$ cat src/rtl/single_port_ram_controller_if.sv
// Bus bundle for single_port_ram_controller: write-request, read-request and
// read-response channels plus the port toward the single_port_ram instance.
// The slave modport is the controller's view; master is the client/RAM side.
interface single_port_ram_controller_if #(
  parameter int WIDTH         = 8,
  parameter int ADDRESS_WIDTH = 4
);
  // Write request channel
  logic                     write_request_valid;
  logic                     write_request_ready;
  logic [ADDRESS_WIDTH-1:0] write_request_address;
  logic [WIDTH-1:0]         write_request_data;
  // Read request channel
  logic                     read_request_valid;
  logic                     read_request_ready;
  logic [ADDRESS_WIDTH-1:0] read_request_address;
  // Read response channel
  logic                     read_response_valid;
  logic                     read_response_ready;
  logic [WIDTH-1:0]         read_response_data;
  // RAM port
  logic                     memory_write_enable;
  logic                     memory_read_enable;
  logic [ADDRESS_WIDTH-1:0] memory_address;
  logic [WIDTH-1:0]         memory_write_data;
  logic [WIDTH-1:0]         memory_read_data;

  modport slave (
    input  write_request_valid, write_request_address, write_request_data,
    output write_request_ready,
    input  read_request_valid, read_request_address,
    output read_request_ready,
    output read_response_valid, read_response_data,
    input  read_response_ready,
    output memory_write_enable, memory_read_enable, memory_address, memory_write_data,
    input  memory_read_data
  );

  modport master (
    output write_request_valid, write_request_address, write_request_data,
    input  write_request_ready,
    output read_request_valid, read_request_address,
    input  read_request_ready,
    input  read_response_valid, read_response_data,
    output read_response_ready,
    input  memory_write_enable, memory_read_enable, memory_address, memory_write_data,
    output memory_read_data
  );
endinterface

$ cat src/rtl/single_port_ram_controller.sv
// single_port_ram_controller: arbitrates independent write and read request
// channels onto one RAM port and registers read data into a response channel.
// Optional feature macro: SINGLE_PORT_RAM_CONTROLLER_ROUND_ROBIN_EN
//   defined   -> contended cycles alternate write/read (write wins first)
//   undefined -> fixed write priority
module single_port_ram_controller #(
  parameter int WIDTH         = 8,
  parameter int DEPTH         = 16,
  parameter int ADDRESS_WIDTH = $clog2(DEPTH)
) (
  input  logic                        clock,
  input  logic                        resetn,
  single_port_ram_controller_if.slave bus
);

  logic                 r_read_response_valid;
  logic [WIDTH-1:0]     r_read_response_data;

  logic                 w_write_request;
  logic                 w_read_eligible;
  logic                 w_grant_write;
  logic                 w_grant_read;
  logic                 w_response_taken;

  // A read may only be granted when the response register is free or being
  // drained this cycle, so an unconsumed response is never overwritten.
  assign w_write_request  = bus.write_request_valid;
  assign w_read_eligible  = bus.read_request_valid &&
                            (!r_read_response_valid || bus.read_response_ready);
  assign w_response_taken = r_read_response_valid && bus.read_response_ready;

`ifdef SINGLE_PORT_RAM_CONTROLLER_ROUND_ROBIN_EN
  logic r_last_grant_was_read;

  // On contention grant the opposite of the previous contended winner.
  assign w_grant_write = w_write_request && (!w_read_eligible || r_last_grant_was_read);
  assign w_grant_read  = w_read_eligible && (!w_write_request || !r_last_grant_was_read);

  // Track the winner of contended cycles only; reset to 1 so write wins first.
  always_ff @(posedge clock or negedge resetn) begin
    if (!resetn) begin
      r_last_grant_was_read <= 1'b1;
    end else if (w_write_request && w_read_eligible) begin
      r_last_grant_was_read <= w_grant_read;
    end
  end
`else
  // Fixed priority: any valid write wins, reads fill the remaining cycles.
  assign w_grant_write = w_write_request;
  assign w_grant_read  = w_read_eligible && !w_write_request;
`endif

  // Handshake readies and RAM port; address/data are forced to 0 when idle.
  assign bus.write_request_ready = w_grant_write;
  assign bus.read_request_ready  = w_grant_read;
  assign bus.memory_write_enable = w_grant_write;
  assign bus.memory_read_enable  = w_grant_read;
  assign bus.memory_address      = w_grant_write ? bus.write_request_address :
                                   w_grant_read  ? bus.read_request_address  :
                                                   '0;
  assign bus.memory_write_data   = w_grant_write ? bus.write_request_data : '0;

  assign bus.read_response_valid = r_read_response_valid;
  assign bus.read_response_data  = r_read_response_data;

  // Response register: load on read grant, clear on consumption, else hold.
  always_ff @(posedge clock or negedge resetn) begin
    if (!resetn) begin
      r_read_response_valid <= 1'b0;
      r_read_response_data  <= '0;
    end else if (w_grant_read) begin
      r_read_response_valid <= 1'b1;
      r_read_response_data  <= bus.memory_read_data;
    end else if (w_response_taken) begin
      r_read_response_valid <= 1'b0;
    end
  end

endmodule

$ cat src/flat_wrapper.sv
// flat-port wrapper written by rule: the top's interface ports become plain ports
module single_port_ram_controller_flat 
#(
  parameter int WIDTH         = 8,
  parameter int DEPTH         = 16,
  parameter int ADDRESS_WIDTH = $clog2(DEPTH)
)
  (clock, resetn, bus_write_request_valid, bus_write_request_address, bus_write_request_data, bus_write_request_ready, bus_read_request_valid, bus_read_request_address, bus_read_request_ready, bus_read_response_valid, bus_read_response_data, bus_read_response_ready, bus_memory_write_enable, bus_memory_read_enable, bus_memory_address, bus_memory_write_data, bus_memory_read_data);
  single_port_ram_controller_if #(.WIDTH(WIDTH), .ADDRESS_WIDTH(ADDRESS_WIDTH)) bus_i ();
  input  logic clock;
  input  logic resetn;
  input wire logic [$bits(bus_i.write_request_valid)-1:0] bus_write_request_valid;
  input wire logic [$bits(bus_i.write_request_address)-1:0] bus_write_request_address;
  input wire logic [$bits(bus_i.write_request_data)-1:0] bus_write_request_data;
  output wire logic [$bits(bus_i.write_request_ready)-1:0] bus_write_request_ready;
  input wire logic [$bits(bus_i.read_request_valid)-1:0] bus_read_request_valid;
  input wire logic [$bits(bus_i.read_request_address)-1:0] bus_read_request_address;
  output wire logic [$bits(bus_i.read_request_ready)-1:0] bus_read_request_ready;
  output wire logic [$bits(bus_i.read_response_valid)-1:0] bus_read_response_valid;
  output wire logic [$bits(bus_i.read_response_data)-1:0] bus_read_response_data;
  input wire logic [$bits(bus_i.read_response_ready)-1:0] bus_read_response_ready;
  output wire logic [$bits(bus_i.memory_write_enable)-1:0] bus_memory_write_enable;
  output wire logic [$bits(bus_i.memory_read_enable)-1:0] bus_memory_read_enable;
  output wire logic [$bits(bus_i.memory_address)-1:0] bus_memory_address;
  output wire logic [$bits(bus_i.memory_write_data)-1:0] bus_memory_write_data;
  input wire logic [$bits(bus_i.memory_read_data)-1:0] bus_memory_read_data;
  assign bus_i.write_request_valid = bus_write_request_valid;
  assign bus_i.write_request_address = bus_write_request_address;
  assign bus_i.write_request_data = bus_write_request_data;
  assign bus_write_request_ready = bus_i.write_request_ready;
  assign bus_i.read_request_valid = bus_read_request_valid;
  assign bus_i.read_request_address = bus_read_request_address;
  assign bus_read_request_ready = bus_i.read_request_ready;
  assign bus_read_response_valid = bus_i.read_response_valid;
  assign bus_read_response_data = bus_i.read_response_data;
  assign bus_i.read_response_ready = bus_read_response_ready;
  assign bus_memory_write_enable = bus_i.memory_write_enable;
  assign bus_memory_read_enable = bus_i.memory_read_enable;
  assign bus_memory_address = bus_i.memory_address;
  assign bus_memory_write_data = bus_i.memory_write_data;
  assign bus_i.memory_read_data = bus_memory_read_data;
  single_port_ram_controller #(.WIDTH(WIDTH), .DEPTH(DEPTH), .ADDRESS_WIDTH(ADDRESS_WIDTH)) u_core (.clock(clock), .resetn(resetn), .bus(bus_i));
endmodule
$ cat config.mk
export PLATFORM = ihp-sg13g2
export DESIGN_NAME = single_port_ram_controller_flat
export DESIGN_NICKNAME = d
export VERILOG_FILES = /design/src/rtl/single_port_ram_controller_if.sv /design/src/rtl/single_port_ram_controller.sv /design/src/flat_wrapper.sv
export SDC_FILE = /design/constraint.sdc
export NUM_CORES = 1
export LEC_CHECK = 0
export BUFFER_PORTS_ARGS = -buffer_cell sg13g2_buf_2
export CAP_MARGIN = 25
export CORE_AREA = 24 24 87 90
export CTS_CLUSTER_DIAMETER = 30
export DETAILED_ROUTE_END_ITERATION = 16
export DIE_AREA = 0 0 111 114
export PLACE_DENSITY_LB_ADDON = 0.08
export SETUP_SLACK_MARGIN = 0.05
export SYNTH_ARGS = -nofsm -noshare
export SYNTH_HDL_FRONTEND = slang
export SYNTH_SLANG_ARGS = --single-unit
$ cat constraint.sdc
create_clock -name clock -period 0.9 [get_ports clock]
set_input_delay 0.225 -clock clock [delete_from_list [all_inputs] [get_ports clock]]
set_output_delay 0.225 -clock clock [all_outputs]
set_load 0.01 [all_outputs]
# After elaboration in Yosys (flattened, before gate mapping)
# Index checks and enable logic that the tools add are counted.
[word_totals]
output_inout_bits = 25
input_bits = 29
regBits = 9
word_cells = 14
[classes]
n_reduce_logical = 7
n_mux = 5
[ops]
columns = ["op", "n"]
rows = [
  ["$mux W4", 2],
  ["$mux W8", 1],
  ["$logic_and A1 B1 Y1", 3],
  ["$logic_not A1 Y1", 2],
  ["$mux W1", 2],
  ["$reduce_bool A2 Y1", 1],
  ["$logic_or A1 B1 Y1", 1],
]

# Depth between registers and ports, before layout
[depth]
depth_word = 6
ltp_mapped = 5
mapped_depth_nobuf = 3

# Least setup slack after synthesis
# OpenSTA, ideal clock, no wires.
[synth_timing]
path_kind = "in2out"
start = "input port bus_write_request_valid"
end = "output port bus_read_request_ready"
path_stages = 5
slack_ns = 0.044
arrival_time_ns = 0.631
path_buffers = 3
required_ns = 0.675
cell_sequence = "buf_8 > nand2b_2 > nor2b_2 > buf_8 > buf_1"
[synth_via]
elab_chain_len = 2
[synth_rtl]
columns = ["element", "line_no", "rtl"]
rows = [
  ["start, declared", "flat_wrapper.sv:12", "input wire logic [$bits(bus_i.write_request_valid)-1:0] bus_write_request_valid;"],
  ["$logic_not A1 Y1", "single_port_ram_controller.sv:50", "assign w_grant_read = w_read_eligible && !w_write_request;"],
  ["$logic_and A1 B1 Y1", "single_port_ram_controller.sv:50", ""],
  ["end, declared", "flat_wrapper.sv:18", "output wire logic [$bits(bus_i.read_request_ready)-1:0] bus_read_request_ready;"],
]
# Every way passes these cells.

# Worst setup path in the final report
[layout_timing]
start = "register u_core.r_read_response_valid (netlist: u_core.bus.read_response_valid)"
end = "output port bus_memory_address[3]"
[layout_via]
elab_chain_len = 6
[layout_rtl]
columns = ["element", "line_no", "rtl"]
rows = [
  ["start, declared", "single_port_ram_controller.sv:16", "logic r_read_response_valid;"],
  ["start signal, assigned", "single_port_ram_controller.sv:69", "r_read_response_valid <= 1'b0;"],
  ["start signal, assigned", "single_port_ram_controller.sv:72", "r_read_response_valid <= 1'b1;"],
  ["start signal, assigned", "single_port_ram_controller.sv:75", "r_read_response_valid <= 1'b0;"],
  ["$logic_not A1 Y1", "single_port_ram_controller.sv:29", "(!r_read_response_valid || bus.read_response_ready);"],
  ["$logic_or A1 B1 Y1", "single_port_ram_controller.sv:29", ""],
  ["$logic_and A1 B1 Y1", "single_port_ram_controller.sv:28", "assign w_read_eligible = bus.read_request_valid &&"],
  ["$logic_and A1 B1 Y1", "single_port_ram_controller.sv:50", ""],
  ["$mux W4", "single_port_ram_controller.sv:59", "w_grant_read ? bus.read_request_address :"],
  ["$mux W4", "single_port_ram_controller.sv:58", "assign bus.memory_address = w_grant_write ? bus.write_request_address :"],
  ["end, declared", "flat_wrapper.sv:24", "output wire logic [$bits(bus_i.memory_address)-1:0] bus_memory_address;"],
]
# Every way passes these cells.

==> results.toml <==
[cells_and_area]
area.growth.synth_to_final_pct = 71.3
fin_util_pct = 39.9
diodes = 0
layout-drive-gt1-share_pct = 58.4
num-nets-final = 143
finish.instance_area_um2 = 1520

[floorplan]
tap_cells = 0
coreArea_um2 = 3800
io_pins = 54
fp.dieW_um = 111
start_util_pct = 23.3
die_area_um2 = 12700
rows = 16
die_h_um = 114

[sta]
relSlewSlack_pct = 96.1
hold_viol = 0
rsz0062_at_grt = "true"
tightest_slew_ns = 0.0979
min_period_over_period_pct = 108
max_clock_freq_mhz = 1030
slew_violations = 0
worst_clock_skew_ns = 0.00455
setup_viol = 6
drv_fanout = 0
setup_slack_ns = -0.0717
min_period_ns = 0.972

[logic_synthesis]
ys_top_cells_by_area = "dfrbpq_1 50%, mux2_1 16%, and2_1 8.2%"
ys_ff_latch = 9
syn_inst = 47
syn-cell-area_um2 = 885
yosysMostFrequentCell = "dfrbpq_1"
synth_top_area_share_pct = 49.8
synth_nets = 76
yosys_warnings = 1
ys_seq_area_share_pct = 49.8
syn_avg_cell_area_um2 = 18.8
synth_cell_types = 10
synth_commonest_cells = "9 x dfrbpq_1, 8 x and2_1, 8 x mux2_1"
synth_top_area_cell = "dfrbpq_1"
ys.flop_type = "dfrbpq_1"

[worst_setup_path]
path_cells = "nand2b_2, buf_8, nand3_1, o21ai_1, buf_2"
cp-start-kind = "flip-flop"
critPathKind = "flip-flop to primary output"
max_stage_delay_ns = 0.20
slowest_stage = "dfrbpq_2"
crit_path_end_kind = "primary output"
required_ns = 0.67
crit_path_max_fanout = 4
crit_arrival_ns = 0.75

[global_routing]
grt_pass1_wl_um = 4370
gr-usage-metal2_pct = 7.56
grt_start_max_net_pins = 9
grt_antenna_before_repair = 0
track_usage_pct = 3.37
busiest_layer = "Metal2"
grt_util_metal3_pct = 6.08
first_global_vias = 587
gr-usage-metal4_pct = 0
grt_overflow = 0

[power_and_ir_drop]
p_total_mw = 1.06
p_leak_nw = 154
sw_frac_of_total_pct = 19.5
ir_drop_v = 0.00132
p_per_area_nw_per_um2 = 696
p_comb_share_pct = 25.5
p_seq_share_pct = 60.2
internal_power_mw = 0.850
pwr-share-clk_pct = 14.3
p_sw_mw = 0.206

[detailed_routing]
wl_metal4_um = 0
ant_nets = 0
drc_errors = 0
drt-total-wl_um = 3030
viasPerCell = 4.55
wl_metal2_um = 1470
drtPass1Iterations = 3
avgRoutedWirePerCell_um = 26.8
first_iter_violations = 11
wl_metal3_um = 1560
num_vias = 514

[clock_tree]
cts_buffer_depth = 2
clkLatencyLatePin_ns = 0.15
cts_made_buffers = 3
htreeDepth = 1
cts.sinks = 9
clk_pin_slew_ns = 0.05
cts-root-buf = "buf_2"
cts_tree = "built"

[hold_path]
hold_class = "primary input to flip-flop"

[outcome]
outcome = "finished, violations left"
violations = "negative setup slack"

[run]
cap_violations = 0

[placed_design]
gp_congestion = 0.594
placed_cell_area_um2 = 1400
numPortBuffers = 53
dp_hpwl_um = 2650
-- worst paths after layout --
check                           cells past startpoint                          endpoint  slack (ns)                             start
worst max-delay path                                5             bus_memory_address[3]       -0.07    u_core.bus.read_response_valid
max in group asynchronous                           2  u_core.bus.read_response_data[0]        0.44                            resetn
worst min-delay path                                2  u_core.bus.read_response_data[3]        0.26           bus_memory_read_data[3]
worst max register to register                      5  u_core.bus.read_response_data[4]        0.08    u_core.bus.read_response_valid
worst min register to register                      1  u_core.bus.read_response_data[1]        0.32  u_core.bus.read_response_data[1]
min in group asynchronous                           1  u_core.bus.read_response_data[7]        0.30                            resetn
-- per-layer routing --
layer	vias up	part of all wire, %
Metal3	0	52
Metal1	293	-
Metal4	0	0
Metal5	-	0
Metal2	221	48
-- registers in the layout (all words and copies together) (netlist names) --
register                        count
u_core.bus.read_response_data       8
u_core.bus.read_response_valid      1
-- worst max-delay path, delay by kind of cell (launching register included) --
family                 cells  cell delay [ns]
buffers and inverters      2             0.19
DFF                        1             0.20
AOI/OAI and AO/OA          1             0.10
and+or+nand+nor            2             0.11
-- layout by cell type (no fill, tap or decap), types with 2 or more instances in the layout --
| cell type | count |
|---|---|
| buf_2 | 57 |
| buf_1 | 9 |
| and2_1 | 8 |
| mux2_1 | 8 |
| dfrbpq_1 | 8 |
| nand2_1 | 5 |
| buf_8 | 5 |
| nand3_1 | 4 |
| o21ai_1 | 4 |
| nand2b_2 | 2 |
-- final cells by class --
class	instances	area, µm²
Clock inverter	1	5.44
Fill cell	249	2290
Multi-Input combinational cell	32	368
Sequential cell	9	443
Clock buffer	3	27.2
Timing Repair Buffer	68	673
-- power groups by stage --
stage | combinational, mW | clock, mW | sequential [mW]
after floorplan | 0.0978 | 0 | 0.655
after CTS | 0.266 | 0.155 | 0.636
after global routing | 0.297 | 0.170 | 0.642
after global placement | 0.258 | 0 | 0.641
after detailed placement | 0.255 | 0 | 0.643
final | 0.270 | 0.151 | 0.636
-- cells by family after synthesis --
group                  count (synthesis)  share of synthesized area, %
and+or+nand+nor                       20                          21.1
DFF                                    9                          49.8
muxes                                  8                          16.4
buffers and inverters                  6                          8.61
AOI/OAI and AO/OA                      4                          4.10
-- what timing repair did --
action | CTS | global route
resized for setup | 2 | 6
endpoints found under the setup margin | 6 | 24
setup buffers | 4 | 1
hold buffers | 0 | 0
pin swaps | 8 | 4
-- through the flow --
step,cells,hold WS (ns),setup WS (ns),TNS [ns]
detailed placement,105,0.309,-0.0604,-0.404
CTS,113,0.257,-0.0961,-0.417
floorplan,47,0.320,0.0553,0
global route,113,0.254,-0.164,-0.731
global placement,105,0.308,-0.0603,-0.381
finish,113,0.260,-0.0717,-0.301
No activity file was read; power rests on OpenSTA's default activity.
